**src/rtl/zero_countdown_pkg.sv**
```systemverilog
// ----------------------------------------------------------------------------
// zero_countdown_pkg
// Shared definitions for the zero_countdown block and its testbench:
//   - CNT_W    : counter width (kept at 8 so the zero test maps onto a single
//                equal-zero comparator instance)
//   - state_t  : controller state encoding (IDLE=00, RUN=01, DONE=10)
// ----------------------------------------------------------------------------
package zero_countdown_pkg;

  localparam int CNT_W = 8;

  typedef enum logic [1:0] {
    ST_IDLE = 2'b00,
    ST_RUN  = 2'b01,
    ST_DONE = 2'b10
  } state_t;

endpackage : zero_countdown_pkg

```
**src/rtl/zero_countdown_equal_zero.sv**
```systemverilog
// ----------------------------------------------------------------------------
// zero_countdown_equal_zero
// Purely combinational equal-to-zero detector.
// Ports:
//   i_a    [WIDTH-1:0]  value under test
//   o_zero              high iff i_a == 0
// ----------------------------------------------------------------------------
module zero_countdown_equal_zero #(
  parameter int WIDTH = 8
) (
  input  logic [WIDTH-1:0] i_a,
  output logic             o_zero
);

  assign o_zero = (i_a == '0);

endmodule : zero_countdown_equal_zero

```
**src/rtl/zero_countdown.sv**
```systemverilog
// ----------------------------------------------------------------------------
// zero_countdown
// Loadable down-counter with an IDLE/RUN/DONE controller, optional
// auto-reload and a registered one-cycle terminal-count pulse.
// Per-cycle priority: ABORT > LOAD > ACK > count.
// Ports:
//   i_clk           rising-edge clock
//   i_rst_n         asynchronous active-low reset
//   i_load          start/restart; i_d becomes count and reload value
//   i_d   [WIDTH]   load value
//   i_en            count enable (low stalls the count in RUN)
//   i_auto          auto-reload, sampled at each terminal count
//   i_abort         cancel current operation (back to IDLE, Q = 0)
//   i_ack           acknowledges DONE
//   o_q   [WIDTH]   current count (registered)
//   o_zero          high iff o_q == 0 (combinational)
//   o_busy          high iff state == RUN
//   o_done          high iff state == DONE
//   o_tc            registered one-cycle terminal-count pulse
// ----------------------------------------------------------------------------
module zero_countdown
  import zero_countdown_pkg::*;
#(
  parameter int WIDTH = CNT_W
) (
  input  logic             i_clk,
  input  logic             i_rst_n,
  input  logic             i_load,
  input  logic [WIDTH-1:0] i_d,
  input  logic             i_en,
  input  logic             i_auto,
  input  logic             i_abort,
  input  logic             i_ack,
  output logic [WIDTH-1:0] o_q,
  output logic             o_zero,
  output logic             o_busy,
  output logic             o_done,
  output logic             o_tc
);

  state_t           r_state;
  logic [WIDTH-1:0] r_q;
  logic [WIDTH-1:0] r_reload;
  logic             r_tc;

  state_t           w_state_nxt;
  logic [WIDTH-1:0] w_q_nxt;
  logic [WIDTH-1:0] w_reload_nxt;
  logic             w_tc_nxt;

  // All state in one clocked process; reset acts immediately, so a reset
  // mid-count clears Q and TC without waiting for an edge.
  always_ff @(posedge i_clk or negedge i_rst_n) begin
    if (!i_rst_n) begin
      r_state  <= ST_IDLE;
      r_q      <= '0;
      r_reload <= '0;
      r_tc     <= 1'b0;
    end else begin
      r_state  <= w_state_nxt;
      r_q      <= w_q_nxt;
      r_reload <= w_reload_nxt;
      r_tc     <= w_tc_nxt;
    end
  end

  always_comb begin
    w_state_nxt  = r_state;
    w_q_nxt      = r_q;
    w_reload_nxt = r_reload;
    w_tc_nxt     = 1'b0;

    if (i_abort) begin
      // Reload register intentionally kept.
      w_state_nxt = ST_IDLE;
      w_q_nxt     = '0;
    end else if (i_load) begin
      if (i_d != '0) begin
        // Restart discards any in-progress count without a TC.
        w_state_nxt  = ST_RUN;
        w_q_nxt      = i_d;
        w_reload_nxt = i_d;
      end else begin
        // Loading zero is an immediate terminal count.
        w_state_nxt = ST_DONE;
        w_q_nxt     = '0;
        w_tc_nxt    = 1'b1;
      end
    end else begin
      unique case (r_state)
        ST_RUN: begin
          if (i_en) begin
            // RUN is only entered with a non-zero count, so Q == 1 is the
            // last step and the decrement below can never wrap.
            if (r_q == WIDTH'(1)) begin
              w_tc_nxt = 1'b1;
              if (i_auto) begin
                w_q_nxt = r_reload;
              end else begin
                w_q_nxt     = '0;
                w_state_nxt = ST_DONE;
              end
            end else begin
              w_q_nxt = r_q - WIDTH'(1);
            end
          end
        end
        ST_DONE: begin
          if (i_ack) begin
            w_state_nxt = ST_IDLE;
          end
        end
        default: begin
          // IDLE: count held, EN and ACK ignored.
        end
      endcase
    end
  end

  zero_countdown_equal_zero #(
    .WIDTH (WIDTH)
  ) u_equal_zero (
    .i_a    (r_q),
    .o_zero (o_zero)
  );

  assign o_q    = r_q;
  assign o_tc   = r_tc;
  assign o_busy = (r_state == ST_RUN);
  assign o_done = (r_state == ST_DONE);

endmodule : zero_countdown
```
**config.mk**
```make
export PLATFORM = ihp-sg13g2
export DESIGN_NAME = zero_countdown
export DESIGN_NICKNAME = d
export VERILOG_FILES = /design/src/rtl/zero_countdown_pkg.sv /design/src/rtl/zero_countdown_equal_zero.sv /design/src/rtl/zero_countdown.sv
export SDC_FILE = /design/constraint.sdc
export NUM_CORES = 1
export LEC_CHECK = 0
export BUFFER_PORTS_ARGS = -buffer_cell sg13g2_buf_4
export CAP_MARGIN = 20
export CORE_MARGIN = 30
export CORE_UTILIZATION = 40
export DETAILED_ROUTE_END_ITERATION = 8
export HOLD_SLACK_MARGIN = 0.1
export PLACE_DENSITY = 0.7
export SETUP_SLACK_MARGIN = 0.2
export SLEW_MARGIN = 40
export SYNTH_ARGS = -nofsm -noshare
export SYNTH_HDL_FRONTEND = slang
export SYNTH_SLANG_ARGS = --single-unit
```
**constraint.sdc**
```tcl
create_clock -name i_clk -period 1.35 [get_ports i_clk]
set_input_delay 0.0675 -clock i_clk [delete_from_list [all_inputs] [get_ports i_clk]]
set_output_delay 0.0675 -clock i_clk [all_outputs]
set_load 0.005 [all_outputs]
```
**ihp-sg13g2_excerpts/config.mk**
```make
# Excerpt of ihp-sg13g2/config.mk
# The design's config.mk overrides what is set with ?=.
export DONT_USE_CELLS += \
sg13g2_lgcp_1 \
sg13g2_sighold \
sg13g2_slgcp_1 \
sg13g2_dfrbp_2
export IO_PLACER_V ?= Metal2
export IO_PLACER_H ?= Metal3
export MIN_ROUTING_LAYER    ?= Metal2
export MAX_ROUTING_LAYER    ?= Metal5
```
**ihp-sg13g2_excerpts/tech.lef**
```lef
# Excerpt of ihp-sg13g2/lef/sg13g2_tech.lef
LAYER Metal2
  TYPE ROUTING ;
  DIRECTION VERTICAL ;
  PITCH 0.48 ;
  WIDTH 0.20 ;
END Metal2
LAYER Metal3
  TYPE ROUTING ;
  DIRECTION HORIZONTAL ;
  PITCH 0.42 ;
  WIDTH 0.20 ;
END Metal3
LAYER Metal4
  TYPE ROUTING ;
  DIRECTION VERTICAL ;
  PITCH 0.48 ;
  WIDTH 0.20 ;
END Metal4
LAYER Metal5
  TYPE ROUTING ;
  DIRECTION HORIZONTAL ;
  PITCH 0.42 ;
  WIDTH 0.20 ;
END Metal5
# Excerpt of ihp-sg13g2/lef/sg13g2_stdcell.lef
SITE CoreSite
  CLASS CORE ;
  SIZE 0.48 BY 3.78 ;
END CoreSite
```
**ihp-sg13g2_excerpts/setRC.tcl**
```tcl
# Excerpt of ihp-sg13g2/setRC.tcl
# kohm/um and pF/um, for estimates until the routed wires are extracted.
set_layer_rc -layer Metal2 -resistance 2.53519E-03 -capacitance 1.69121E-04
set_layer_rc -layer Metal3 -resistance 1.54329E-03 -capacitance 1.82832E-04
set_layer_rc -layer Metal4 -resistance 6.31424E-04 -capacitance 1.66454E-04
set_layer_rc -layer Metal5 -resistance 6.84051E-04 -capacitance 8.57431E-05
set_wire_rc -signal -resistance 2.07259E-03 -capacitance 1.73072E-04
set_wire_rc -clock -resistance 2.48603E-03 -capacitance 1.44812E-04
```
**ihp-sg13g2_excerpts/cells.lib**
```liberty
/* Excerpt of the cell library that the flow read, with its values unchanged. It holds, for a
   selection of cell families, the type with the most instances after synthesis (run 1). Some cells
   of the worst setup path after synthesis (run 1) are included. Some of that path's arcs have their
   delay table, with only the index points near the path's slews and loads. Where several tables fit
   an arc's edges, the slowest sets its delay; tables that set no delay on this path are left out.
   The other tables are samples, cut to their first index points. Other cells, attributes and tables
   are omitted. */
/* ihp-sg13g2/lib/sg13g2_stdcell_typ_1p20V_25C.lib */
library (sg13g2_stdcell_typ_1p20V_25C) {
  delay_model : table_lookup;
  capacitive_load_unit (1,pf);
  leakage_power_unit : "1pW";
  time_unit : "1ns";
  voltage_unit : "1V";
  nom_temperature : 25;
  nom_voltage : 1.2;
  operating_conditions (sg13g2_stdcell_typ_1p20V_25C) {
    process : 1;
    temperature : 25;
    voltage : 1.2;
  }
  lu_table_template (TIMING_DELAY_7x7ds1) {
    variable_1 : input_net_transition;
    variable_2 : total_output_net_capacitance;
  }
  power_lut_template (passive_POWER_7x1ds1) {
    variable_1 : input_transition_time;
  }
  cell (sg13g2_dfrbpq_1) {
    area : 48.9888;
    cell_leakage_power : 510.516;
    pin (Q) {
      direction : "output";
      function : "IQ";
      timing () {
        related_pin : "CLK";
        timing_sense : non_unate;
        timing_type : rising_edge;
        cell_fall (TIMING_DELAY_7x7ds1) {
          index_1 ("0.0186, 0.0966");
          index_2 ("0.001, 0.0234");
          values ( \
            "0.154285, 0.209118", \
            "0.191894, 0.246853" \
          );
        }
      }
    }
    pin (CLK) {
      direction : "input";
      capacitance : 0.00276968;
      internal_power () {
        rise_power (passive_POWER_7x1ds1) {
          index_1 ("0.0186, 0.0966");
          values ( \
            "0.0110468, 0.0106605" \
          );
        }
      }
    }
    pin (D) {
      direction : "input";
      capacitance : 0.00141962;
    }
    pin (RESET_B) {
      direction : "input";
      capacitance : 0.00508666;
    }
    ff (IQ,IQN) {
      clear : "RESET_B'";
      clocked_on : "CLK";
      next_state : "D";
    }
  }
  cell (sg13g2_mux2_1) {
    area : 18.144;
    pin (X) {
      direction : "output";
      function : "(!S*A0)+(S*A1)";
      timing () {
        related_pin : "S";
        timing_sense : negative_unate;
        timing_type : combinational;
        when : "(A0 * !A1)";
        cell_fall (TIMING_DELAY_7x7ds1) {
          index_1 ("0.0186, 0.0966, 0.174");
          index_2 ("0.001, 0.0234, 0.039");
          values ( \
            "0.138607, 0.204684, 0.240811", \
            "0.171992, 0.237997, 0.274246", \
            "0.193266, 0.259153, 0.295551" \
          );
        }
      }
    }
    pin (A0) {
      direction : "input";
      capacitance : 0.00278055;
    }
    pin (A1) {
      direction : "input";
      capacitance : 0.00288461;
    }
    pin (S) {
      direction : "input";
      capacitance : 0.00505031;
    }
  }
  cell (sg13g2_nand2_1) {
    area : 7.2576;
    cell_leakage_power : 81.2456;
    pin (Y) {
      direction : "output";
      function : "!(A*B)";
    }
    pin (A) {
      direction : "input";
      capacitance : 0.00288593;
    }
    pin (B) {
      direction : "input";
      capacitance : 0.00297812;
    }
  }
  cell (sg13g2_o21ai_1) {
    area : 9.072;
    cell_leakage_power : 126.64;
    pin (Y) {
      direction : "output";
      function : "!((A1+A2)*B1)";
      timing () {
        related_pin : "A2";
        timing_sense : negative_unate;
        timing_type : combinational;
        cell_rise (TIMING_DELAY_7x7ds1) {
          index_1 ("0.0186, 0.0966, 0.174");
          index_2 ("0.001, 0.0234, 0.039");
          values ( \
            "0.0584838, 0.216364, 0.323736", \
            "0.0878974, 0.251992, 0.359716", \
            "0.108542, 0.286795, 0.394957" \
          );
        }
      }
    }
    pin (A1) {
      direction : "input";
      capacitance : 0.00337155;
    }
    pin (A2) {
      direction : "input";
      capacitance : 0.0033406;
    }
    pin (B1) {
      direction : "input";
      capacitance : 0.00320963;
    }
  }
  cell (sg13g2_or4_1) {
    area : 14.5152;
    pin (X) {
      direction : "output";
      function : "(A+B+C+D)";
      timing () {
        related_pin : "B";
        timing_sense : positive_unate;
        timing_type : combinational;
        cell_fall (TIMING_DELAY_7x7ds1) {
          index_1 ("0.0186, 0.0966, 0.174");
          index_2 ("0.001, 0.0234");
          values ( \
            "0.181325, 0.268258", \
            "0.207851, 0.294941", \
            "0.227657, 0.315357" \
          );
        }
      }
    }
    pin (A) {
      direction : "input";
      capacitance : 0.00258785;
    }
    pin (B) {
      direction : "input";
      capacitance : 0.00249715;
    }
    pin (C) {
      direction : "input";
      capacitance : 0.00246439;
    }
    pin (D) {
      direction : "input";
      capacitance : 0.00238229;
    }
  }
  cell (sg13g2_or4_2) {
    area : 16.3296;
    pin (X) {
      direction : "output";
      function : "(A+B+C+D)";
      timing () {
        related_pin : "A";
        timing_sense : positive_unate;
        timing_type : combinational;
        cell_fall (TIMING_DELAY_7x7ds1) {
          index_1 ("0.0186, 0.0966, 0.174");
          index_2 ("0.001, 0.0468");
          values ( \
            "0.231704, 0.337034", \
            "0.257882, 0.363022", \
            "0.277402, 0.382876" \
          );
        }
      }
    }
    pin (A) {
      direction : "input";
      capacitance : 0.00256792;
    }
    pin (B) {
      direction : "input";
      capacitance : 0.00249513;
    }
    pin (C) {
      direction : "input";
      capacitance : 0.0024635;
    }
    pin (D) {
      direction : "input";
      capacitance : 0.00237806;
    }
  }
}
```
Use of the excerpt's cells after synthesis (run 1)
{"cell_type": "dfrbpq_1", "n": 19, "area_um2": 930.8}
{"cell_type": "o21ai_1", "n": 15, "area_um2": 136.1}
{"cell_type": "nand2_1", "n": 13, "area_um2": 94.3}
{"cell_type": "mux2_1", "n": 2, "area_um2": 36.3}
{"cell_type": "or4_1", "n": 2, "area_um2": 29.0}
{"cell_type": "or4_2", "n": 1, "area_um2": 16.3}
{"cell_type": "other types (24)", "n": 75, "area_um2": 765.6}
{"cell_type": "all cells", "n": 127, "area_um2": 2008.5}

Cell delays on the worst setup path before layout (run 1)
No wires, ideal clock.
{"block": "synth_launch", "path_type": "reg-to-reg", "launch_clock_arrival_ns": 0.0000}
{"cell_type": "dfrbpq_1", "pins": "CLK->Q", "edge_in_out": "rise->fall", "in_slew_ns": 0.0000, "fanout": 6, "output_load_pF": 0.0179, "cell_delay_ns": 0.1867, "t_out_ns": 0.1867}
{"cell_type": "or4_2", "pins": "A->X", "edge_in_out": "fall->fall", "in_slew_ns": 0.0630, "fanout": 5, "output_load_pF": 0.0170, "cell_delay_ns": 0.2833, "t_out_ns": 0.4699}
{"cell_type": "or4_1", "pins": "B->X", "edge_in_out": "fall->fall", "in_slew_ns": 0.0757, "fanout": 1, "output_load_pF": 0.0032, "cell_delay_ns": 0.2091, "t_out_ns": 0.6790}
{"cell_type": "o21ai_1", "pins": "A2->Y", "edge_in_out": "fall->rise", "in_slew_ns": 0.0439, "fanout": 2, "output_load_pF": 0.0086, "cell_delay_ns": 0.1224, "t_out_ns": 0.8015}
{"cell_type": "mux2_1", "pins": "S->X", "edge_in_out": "rise->fall", "in_slew_ns": 0.1229, "fanout": 1, "output_load_pF": 0.0014, "cell_delay_ns": 0.1805, "t_out_ns": 0.9820}
{"block": "synth_path_end", "arrival_time_ns": 0.9820, "required_ns": 1.2282, "path_slack_ns": 0.2462}

==> flow_metrics.py, run 1 <==
metrics = {
    "logic_synthesis": {
        "ys_warn_count": 1,
        "yosysTopAreaCellShare_pct": 46.3,
        "syn_inst": 127,
        "synth_seq_cells": 19,
        "netlist_area_um2": 2010,
        "avgSynthCellArea_um2": 15.8,
        "synthTopCellsByArea": "dfrbpq_1 46%, o21ai_1 6.8%, a21o_1 5.1%",
        "ys.flop_type": "dfrbpq_1",
        "synth_cell_types": 30,
        "synthesis.nets": 142,
        "synth_area_leader_cell": "dfrbpq_1",
        "seq_area_frac_synth_pct": 46.3,
    },
    "clock_tree": {
        "numCtsBuffers": 5,
        "tritoncts": "built",
        "cts_max_level": 2,
        "clockRootBuffer": "buf_4",
        "clock_latency_ns": 0.19,
        "cts_sinks": 19,
        "clk_pin_slew_ns": 0.04,
        "clockBufferDepth": 2,
    },
    "worst_setup_path": {
        "cp_max_fo": 4,
        "critPathRequiredTime_ns": 1.42,
        "endpoint_kind": "flop",
        "max_stage_delay_ns": 0.28,
        "path_cells": "or4_2, or4_1, o21ai_1, mux2_1",
        "cp_slowest_cell": "or4_2",
        "criticalPathCategory": "flop to flop",
        "path_buf_inv": 0,
        "cp-start-kind": "flop",
        "cp_top_family": "simple AND/OR/NAND/NOR gates",
        "crit_arrival_ns": 1.18,
    },
    "global_route": {
        "grt_pass1_vias": 1169,
        "grt_usage_pct": 4.11,
        "antenna_found_initial": 0,
        "grt_max_degree": 9,
        "grt_first_pass_wirelength_um": 7760,
        "grt.overflow.total": 0,
    },
    "sta": {
        "fin_ws_ns": 0.238,
        "final.period_utilization_pct": 82.3,
        "drv_fanout": 0,
        "final_hold_viol_count": 0,
        "period_needed_ns": 1.11,
        "setup_viol": 0,
        "rsz0062_at_grt": "yes",
        "tightestPinTransition_ns": 0.233,
        "setup_tns_ns": 0,
        "fin_skew_ns": 0.00493,
        "max_freq_mhz": 900,
        "slew_viol_final": 0,
        "slew_headroom_pct": 90.7,
    },
    "place": {
        "io_buffers": 26,
        "gp_congestion": 0.473,
        "dpl.cell_count": 158,
        "post-place-ws_ns": 0.166,
        "dpl_cell_area_um2": 2420,
        "hpwlAfterDp_um": 3960,
    },
    "finish": {
        "drive_gt1_share_pct": 24.0,
        "syn2layout_area_growth_pct": 36.0,
        "nets": 199,
        "final_cells": 183,
        "diodes": 0,
        "final_design_area_no_fill_um2": 2730,
        "final_util_pct": 56.9,
    },
    "floorplan": {
        "dieArea_um2": 17100,
        "ios": 27,
        "n_tap_cell": 0,
        "initial_core_util_pct": 41.8,
        "fp.dieH_um": 131,
        "fp.dieW_um": 131,
        "core_area_um2": 4800,
        "core.rowCount": 18,
    },
    "drt": {
        "drcViolationCount": 0,
        "viasPerCell": 6.24,
        "drtAntennaViolNets": 0,
        "drt_iter0_markers": 82,
        "drt_first_pass_iters": 4,
        "drt_wl_total_um": 5060,
        "vias": 1142,
        "routedWlPerCell_um": 27.7,
    },
    "power": {
        "peakVddDrop_uv": 4200,
        "power_per_cell_area_nw_per_um2": 492,
        "p_leak_nw": 147,
    },
    "outcome": {
        "status": "completed",
    },
    "flow_run": {
        "maxCapViolCount": 0,
    },
    "worst_hold_path": {
        "hold_path.class": "input port to flop",
    },
}
metal layers:
metal   track usage (%)  wire [µm]  vias to the layer above
Metal1                -          -                      589
Metal2             10.7       2820                      523
Metal3             5.97       1970                       30
Metal4            0.367        270                        0
Metal5                0          0                        -
worst register-to-register path, stage by stage, from the launching register on:
cell      delay, ns
dfrbpq_2       0.20
or4_2          0.28
or4_1          0.19
o21ai_1        0.14
mux2_1         0.18
state kept, by name, summed over array words and instances (netlist names):
name,cells
o_q,8
r_reload,8
r_state,2
o_tc,1
cell usage after synthesis, drive strengths merged, types with 4 or more instances:
master and count:
and2 6, nand2 13, nor2 7, nand2b 4, o21ai 15, or2 5
a21o 8, inv 6, or3 4, buf 4, dfrbpq 19, a221oi 4
a21oi 4, nor4 6
cells by family (layout without fill, tap and decap cells):
kind of cell | Yosys count | count (layout) | synth area share [%]
AND/OR/NAND/NOR | 64 | 64 | 31.3
flip-flops | 19 | 19 | 46.3
multiplexers | 2 | 2 | 1.81
buffers and inverters | 10 | 66 | 3.43
AO/OA/AOI/OAI | 32 | 32 | 17.1
cell usage in the layout (no fill, tap or decap), types with 2 or more instances in the layout:
| cell | n |
|---|---|
| a21o_1 | 8 |
| a21oi_1 | 4 |
| a221oi_1 | 4 |
| and2_1 | 6 |
| buf_1 | 18 |
| buf_4 | 32 |
| dfrbpq_1 | 15 |
| dfrbpq_2 | 4 |
| dlygate4sd3_1 | 8 |
| inv_1 | 7 |
| mux2_1 | 2 |
| nand2_1 | 13 |
| nand2b_1 | 4 |
| nand3_1 | 3 |
| nand3b_1 | 2 |
| nand4_1 | 3 |
| nor2_1 | 7 |
| nor2b_1 | 2 |
| nor3_1 | 3 |
| nor4_1 | 4 |
| nor4_2 | 2 |
| o21ai_1 | 15 |
| or2_1 | 4 |
| or3_1 | 2 |
| or3_2 | 2 |
| or4_1 | 2 |
worst paths after layout:
kind	from	to	slack, ns	cells after the start
hold / removal	i_d[7]	r_reload[7]	0.11	3
setup / recovery	o_q[7]	r_state[1]	0.24	4
hold reg to reg	r_reload[5]	r_reload[5]	0.30	2
max in group asynchronous	i_rst_n	o_q[4]	0.62	3
min in group asynchronous	i_rst_n	r_reload[2]	0.43	2
setup reg to reg	o_q[7]	r_state[1]	0.24	4
where the power goes:
part	switching [W]	total, W	internal (W)
Sequential	0.0000262	0.000847	0.000821
Combinational	0.000103	0.000224	0.000120
Clock	0.000135	0.000273	0.000138
Total	0.000264	0.00134	0.00108
stage by stage:
| step | hold WS, ns | power (W) |
|---|---|---|
| 2_1_floorplan | 0.120 | 0.000943 |
| 3_3_place_gp | 0.238 | 0.00104 |
| 5_1_grt | 0.103 | 0.00139 |
| 4_1_cts | 0.100 | 0.00134 |
| 6_report | 0.106 | 0.00134 |
| 3_5_place_dp | 0.240 | 0.00105 |
layout make-up:
| cell class | count | area, µm² |
|---|---|---|
| Timing Repair Buffer | 54 | 662 |
| Clock buffer | 5 | 72.6 |
| Fill cell | 266 | 2070 |
| Inverter | 6 | 32.7 |
| Clock inverter | 1 | 5.44 |
| Sequential cell | 19 | 938 |
| Multi-Input combinational cell | 98 | 1020 |
timing repair:
item,in CTS,in global routing
setup endpoints to repair,2,15
pin swaps,3,5
hold endpoints to repair,11,1
gates resized for setup,2,5
hold buffers,7,1
setup buffers,4,7
Power figures use the tool's default switching activity.
==> inputs of run 2 (changes only) <==
--- a/config.mk
+++ b/config.mk
@@ -5,6 +5,7 @@
 export SDC_FILE = /design/constraint.sdc
 export NUM_CORES = 1
 export LEC_CHECK = 0
+export ABC_AREA = 1
 export BUFFER_PORTS_ARGS = -buffer_cell sg13g2_buf_4
 export CAP_MARGIN = 20
 export CORE_MARGIN = 30
==> constraint.sdc (replaced) <==
create_clock -name i_clk -period 1.1 [get_ports i_clk]
set_input_delay 0.055 -clock i_clk [delete_from_list [all_inputs] [get_ports i_clk]]
set_output_delay 0.055 -clock i_clk [all_outputs]
set_load 0.005 [all_outputs]
==> run 2 against run 1 <==
Compared with the run above: die area increased by 2.9%; register-to-register slack got worse by 0.11 ns; clock skew increased by 0.0011 ns; core utilization increased by 0.15 points; cell count increased by 26%.
==> flow_metrics.py, run 2 <==
metrics = {
    "drt": {
        "wl_metal2_um": 2910,
        "vias": 1264,
        "viasPerCell": 5.50,
        "routedWlPerCell_um": 22.7,
        "metal3_length_um": 2130,
        "drtAntennaViolNets": 0,
        "drt_first_pass_iters": 4,
        "drt_wl_total_um": 5230,
        "drt_iter0_markers": 62,
        "drcViolationCount": 0,
        "metal4_length_um": 183,
    },
    "sta": {
        "setup_tns_ns": 0,
        "period_needed_ns": 0.968,
        "final.period_utilization_pct": 88.0,
        "tightestPinTransition_ns": 0.235,
        "slew_viol_final": 0,
        "fin_skew_ns": 0.00601,
        "setup_viol": 0,
        "rsz0062_at_grt": "yes",
        "max_freq_mhz": 1030,
        "final_hold_viol_count": 0,
        "slew_headroom_pct": 90.6,
        "drv_fanout": 0,
    },
    "logic_synthesis": {
        "synth_seq_cells": 19,
        "netlist_area_um2": 2120,
        "synth_xor_area_share_pct": 2.74,
        "synthesis.nets": 173,
        "seq_area_frac_synth_pct": 44.0,
        "synth_area_leader_cell": "dfrbpq_1",
        "ys.flop_type": "dfrbpq_1",
        "yosysTopAreaCellShare_pct": 44.0,
        "syn_inst": 158,
        "muxShareOfSynthArea_pct": 0.857,
        "synth.most_common_cell": "nand2_1",
        "synth_cell_types": 21,
        "avgSynthCellArea_um2": 13.4,
        "synthTopCellsByArea": "dfrbpq_1 44%, nand2_1 11%, nor2_1 9.3%",
        "synth_comb_area_leader": "simple AND/OR/NAND/NOR gates",
        "ys_warn_count": 1,
        "synth-compound-area-share_pct": 10.8,
        "synth.top_cells.by_count": "31 x nand2_1, 27 x nor2_1, 19 x dfrbpq_1, 17 x inv_1, 12 x nand3_1",
        "synthSimpleGateAreaFrac_pct": 33.6,
    },
    "worst_setup_path": {
        "r2r-end": "o_q[5]",
        "cp-start-kind": "flop",
        "r2r_start": "o_q[0]",
        "cp_max_fo": 4,
        "endpoint_kind": "flop",
        "path_buf_inv": 2,
        "critPathRequiredTime_ns": 1.18,
        "cp_top_family": "simple AND/OR/NAND/NOR gates",
        "cp_slowest_cell": "dfrbpq_2",
        "crit_arrival_ns": 1.05,
        "criticalPathCategory": "flop to flop",
        "reg2regPathDepth": 8,
        "r2r_slack_ns": 0.13,
        "max_stage_delay_ns": 0.21,
        "path_cells": "buf_1, nor2_2, nand2_2, buf_2, o21ai_1, nand3_1, nand2_1, a21oi_1",
    },
    "floorplan": {
        "fp.dieW_um": 133,
        "initial_core_util_pct": 40.7,
        "fp.dieH_um": 133,
        "n_tap_cell": 0,
        "core_area_um2": 5210,
        "core.rowCount": 19,
        "ios": 27,
        "dieArea_um2": 17600,
    },
    "finish": {
        "diodes": 0,
        "syn2layout_area_growth_pct": 40.2,
        "drive_gt1_share_pct": 31.7,
        "final_cells": 230,
        "final_common_cell": "buf_1",
        "fill_cells": 297,
        "mostFrequentLayoutCells": "34 x buf_1, 31 x buf_4, 26 x nand2_1",
        "nets": 246,
    },
    "global_route": {
        "grtUsagemetal4_pct": 0,
        "grt.overflow.total": 0,
        "grt_pass1_vias": 1220,
        "antenna_found_initial": 0,
        "grt.busiest_layer": "Metal2",
        "grt_first_pass_wirelength_um": 7850,
        "grt_max_degree": 9,
        "grt_usage_pct": 4.04,
        "grtUsagemetal3_pct": 5.87,
        "grt_util_metal2_pct": 10.9,
    },
    "worst_hold_path": {
        "whs_path_depth": 4,
        "hold_path.class": "input port to flop",
        "worstHoldEndpoint": "r_reload[3]",
        "hold_start": "i_d[3]",
    },
    "clock_tree": {
        "tritoncts": "built",
        "numCtsBuffers": 5,
        "cts_max_level": 2,
        "clockRootBuffer": "buf_4",
        "cts_sinks": 19,
        "clockBufferDepth": 2,
        "clock_latency_ns": 0.20,
        "clk_pin_slew_ns": 0.05,
    },
    "place": {
        "dpl.cell_count": 188,
        "gp_congestion": 0.495,
        "io_buffers": 26,
        "hpwlAfterDp_um": 3880,
    },
    "outcome": {
        "status": "completed",
    },
    "flow_run": {
        "maxCapViolCount": 0,
    },
    "power": {
        "power_per_cell_area_nw_per_um2": 620,
        "peakVddDrop_uv": 6060,
        "p_leak_nw": 158,
    },
}
==> run 2: cell types whose count changed in the layout (fill, tap and decap cells not counted), moves of 6 or more <==
| cell | delta |
|---|---|
| and2_1 | -6 |
| buf_1 | +16 |
| inv_1 | +9 |
| nand2_1 | +13 |
| nand2_2 | +10 |
| nand3_1 | +9 |
| nor2_1 | +15 |
| nor2_2 | +13 |
| o21ai_1 | -6 |
==> run 2: where the power goes <==
group          internal (W)  switching, W
sequential          0.00103     0.0000418
combinational      0.000213      0.000208
clock              0.000170      0.000172
==> run 2: cell families (layout without fill, tap and decap cells) <==
group / Yosys count / after routing
buffers and inverters: 24 / 96
DFF: 19 / 19
AOI/OAI and AO/OA: 23 / 23
xor gates and xnor gates: 4 / 4
muxes: 1 / 1
and+or+nand+nor: 87 / 87
==> run 2: worst max-delay path by stage <==
stage | startpoint | end | slack [ns] | depth (start not counted)
2_1_floorplan | o_q[0] | r_state[1] | 0.21 | 10
3_3_place_gp | o_q[0] | r_state[1] | 0.14 | 10
3_5_place_dp | o_q[0] | r_state[1] | 0.07 | 10
4_1_cts | o_q[0] | r_state[1] | 0.15 | 10
5_1_grt | o_q[0] | r_state[1] | 0.08 | 10
6_report | o_q[0] | o_q[5] | 0.13 | 8
==> run 2: layout make-up <==
cell class	count	area (µm²)	share of cell area [%]
multi-input cells	115	1060	35.6
inverters	22	140	4.71
clock buffers	5	72.6	2.44
clock inverters	1	5.44	0.183
repair buffers	68	748	25.2
flip-flops and latches	19	945	31.8
==> run 2: layer usage <==
layer / share of wire [%] / vias up
Metal2: 56 / 559
Metal1: - / 661
Metal3: 41 / 44
Metal4: 3.5 / 0
Metal5: 0 / -
==> run 2: stage by stage <==
step | setup slack [ns] | area [µm²] | hold WS [ns] | total power [W] | utilization (%)
5_1_grt | 0.0780 | 2970 | 0.127 | 0.00192 | 57.0
2_1_floorplan | 0.213 | 2120 | 0.152 | 0.00125 | -
3_5_place_dp | 0.0718 | 2500 | 0.257 | 0.00140 | 48.0
4_1_cts | 0.146 | 2850 | 0.119 | 0.00180 | 54.8
3_3_place_gp | 0.144 | 2500 | 0.252 | 0.00139 | 48.0
6_report | 0.132 | 2970 | 0.120 | 0.00184 | 57.0
==> run 2: timing repair <==
| action | CTS | global route |
|---|---|---|
| gates resized for setup | 17 | 10 |
| setup buffers | 20 | 11 |
| hold buffers | 5 | 0 |
| endpoints found under the setup margin | 11 | 11 |
| endpoints found under the hold margin | 9 | 0 |
| pin swaps | 10 | 14 |
==> run 2: tightest hold or removal path, cell delays in order <==
cell and delay (ns):
buf_4 0.06, inv_1 0.04, nor2_1 0.05, a21o_1 0.08
==> inputs of run 3 (changes only) <==
--- a/config.mk
+++ b/config.mk
@@ -5,14 +5,14 @@
 export SDC_FILE = /design/constraint.sdc
 export NUM_CORES = 1
 export LEC_CHECK = 0
-export ABC_AREA = 1
+export ABC_AREA = 0
 export BUFFER_PORTS_ARGS = -buffer_cell sg13g2_buf_4
 export CAP_MARGIN = 20
 export CORE_MARGIN = 30
 export CORE_UTILIZATION = 40
 export DETAILED_ROUTE_END_ITERATION = 8
 export HOLD_SLACK_MARGIN = 0.1
-export PLACE_DENSITY = 0.7
+export PLACE_DENSITY = 0.63
 export SETUP_SLACK_MARGIN = 0.2
 export SLEW_MARGIN = 40
 export SYNTH_ARGS = -nofsm -noshare
==> run 3 against run 2 <==
Compared with the run above: the run now ends with negative setup slack unresolved; hold slack worse by 0.0085 ns; first-iteration DRC count increased by 37%; largest cell class unchanged; global-route usage up 0.11 points; clock power grew 4%; largest power group unchanged.
==> flow_metrics.py, run 3 (synthesized netlist as in run 1, its figures left out) <==
metrics = {
    "power": {
        "p_leak_nw": 137,
        "p_sw_w": 0.000331,
        "peakVddDrop_uv": 3830,
        "power_frac_comb_pct": 19.1,
        "clkPwrFrac_pct": 20.6,
        "power_w": 0.00171,
        "switching_share_pct": 19.3,
        "power_per_cell_area_nw_per_um2": 580,
        "p_seq_share_pct": 60.2,
        "intPower_w": 0.00138,
    },
    "sta": {
        "drv_fanout": 0,
        "rsz0062_at_grt": "yes",
        "slew_headroom_pct": 91.2,
        "setup_viol": 4,
        "fin_skew_ns": 0.00663,
        "max_freq_mhz": 887,
        "tightestPinTransition_ns": 0.220,
        "setup_tns_ns": -0.0812,
        "final_hold_viol_count": 0,
        "holdWs_ns": 0.111,
        "period_needed_ns": 1.13,
        "slew_viol_final": 0,
        "final.period_utilization_pct": 103,
        "fin_ws_ns": -0.0277,
    },
    "drt": {
        "drtAntennaViolNets": 0,
        "vias": 1220,
        "drt_iter0_markers": 85,
        "metal3_length_um": 2310,
        "drt_wl_total_um": 5160,
        "wl_metal2_um": 2710,
        "metal4_length_um": 135,
        "viasPerCell": 6.13,
        "drt_first_pass_iters": 4,
        "routedWlPerCell_um": 25.9,
        "drcViolationCount": 0,
    },
    "worst_setup_path": {
        "criticalPathCategory": "flop to flop",
        "r2r_start": "o_q[7]",
        "endpoint_kind": "flop",
        "cp_max_fo": 4,
        "path_buf_inv": 1,
        "crit_arrival_ns": 1.18,
        "cp-start-kind": "flop",
        "r2r_slack_ns": -0.03,
        "cp_slowest_cell": "or4_2",
        "critPathRequiredTime_ns": 1.15,
        "cp_top_family": "simple AND/OR/NAND/NOR gates",
        "reg2regPathDepth": 5,
        "max_stage_delay_ns": 0.27,
        "path_cells": "or4_2, buf_2, nor4_2, nand4_1, o21ai_1",
        "r2r-end": "o_q[2]",
    },
    "finish": {
        "drive_gt1_share_pct": 27.6,
        "syn2layout_area_growth_pct": 47.1,
        "mostFrequentLayoutCells": "30 x buf_4, 23 x buf_1, 15 x o21ai_1",
        "diodes": 0,
        "nets": 213,
        "final_common_cell": "buf_4",
        "final_design_area_no_fill_um2": 2950,
    },
    "flow_run": {
        "maxCapViolCount": 0,
    },
    "floorplan": {
        "fp.dieW_um": 131,
        "dieArea_um2": 17100,
        "core_area_um2": 4800,
        "n_tap_cell": 0,
        "core.rowCount": 18,
        "initial_core_util_pct": 41.8,
        "fp.dieH_um": 131,
        "ios": 27,
    },
    "global_route": {
        "grt_usage_pct": 4.15,
        "grt_pass1_vias": 1230,
        "grt_first_pass_wirelength_um": 8090,
        "grt.overflow.total": 0,
        "antenna_found_initial": 0,
        "grt_max_degree": 9,
    },
    "clock_tree": {
        "clock_latency_ns": 0.19,
        "clk_pin_slew_ns": 0.04,
        "clockRootBuffer": "buf_4",
        "numCtsBuffers": 5,
        "cts_sinks": 19,
        "cts_max_level": 2,
        "tritoncts": "built",
        "clockBufferDepth": 2,
    },
    "place": {
        "io_buffers": 26,
        "dpl_cell_area_um2": 2500,
        "hpwlAfterDp_um": 3980,
        "post-place-ws_ns": 0.0252,
        "gp_congestion": 0.483,
    },
    "outcome": {
        "status": "finished with violations",
        "violations": "negative setup slack",
    },
    "worst_hold_path": {
        "whs_path_depth": 3,
        "hold_start": "i_abort",
        "hold_path.class": "input port to flop",
        "worstHoldEndpoint": "o_q[4]",
    },
}
run 3: changes by cell type in the layout (fill, tap and decap cells not counted), sizes merged, moves of 4 or more:
cell and delta:
nor2 -28, nand2 -23, inv -16, nand3 -9
dlygate4sd3 +8, and2 +6, buf -6, nor4 +6
o21ai +6, or2 +5, a21oi -4, a221oi +4
nand2b +4, or3 +4
run 3: metal layers:
metal   vias up  track usage, %  part of all wire, %
Metal1      618               -                    -
Metal2      575            10.7                   53
Metal3       27            6.40                   45
Metal4        0               0                  2.6
Metal5        -               0                    0
run 3: area by class of cell:
cell class / count / area (µm²)
Clock inverter: 1 / 5.44
Clock buffer: 7 / 87.1
Sequential cell: 19 / 942
Multi-Input combinational cell: 98 / 1030
Timing Repair Buffer: 68 / 853
Inverter: 6 / 32.7
Fill cell: 256 / 1850
run 3: timing repair:
item                                    4_1_cts  5_1_grt
hold endpoints to repair                     20        0
setup buffers                                11        0
gates resized for setup                       8        5
hold buffers                                 13        0
pin swaps                                    12        5
endpoints found under the setup margin       12       12
run 3: worst max path at each step:
stage,startpoint,to,depth (start not counted)
global route,o_q[7],o_q[1],6
CTS,o_q[7],o_q[2],5
global placement,o_q[7],r_state[1],4
floorplan,o_q[7],r_state[1],4
finish,o_q[7],o_q[2],5
detailed placement,o_q[7],o_q[2],5
run 3: worst register-to-register path, delay by kind of cell (launching register included):
| family | cells | stage delay [ns] |
|---|---|---|
| and+or+nand+nor | 3 | 0.62 |
| buffers and inverters | 1 | 0.11 |
| AOI/OAI and AO/OA | 1 | 0.07 |
| DFF | 1 | 0.19 |
run 3: power groups by stage:
stage	Clock, W	Combinational (W)	Sequential [W]
floorplan	0	0.000122	0.00104
global placement	0	0.000252	0.00104
detailed placement	0	0.000254	0.00104
CTS	0.000355	0.000314	0.00103
global route	0.000379	0.000355	0.00104
finish	0.000354	0.000328	0.00103
run 3: stage by stage:
step           cells  utilization (%)
6_report         199             61.5
5_1_grt          199             61.5
4_1_cts          199             60.8
3_5_place_dp     167             52.0
3_3_place_gp     167             52.0
2_1_floorplan    127                -
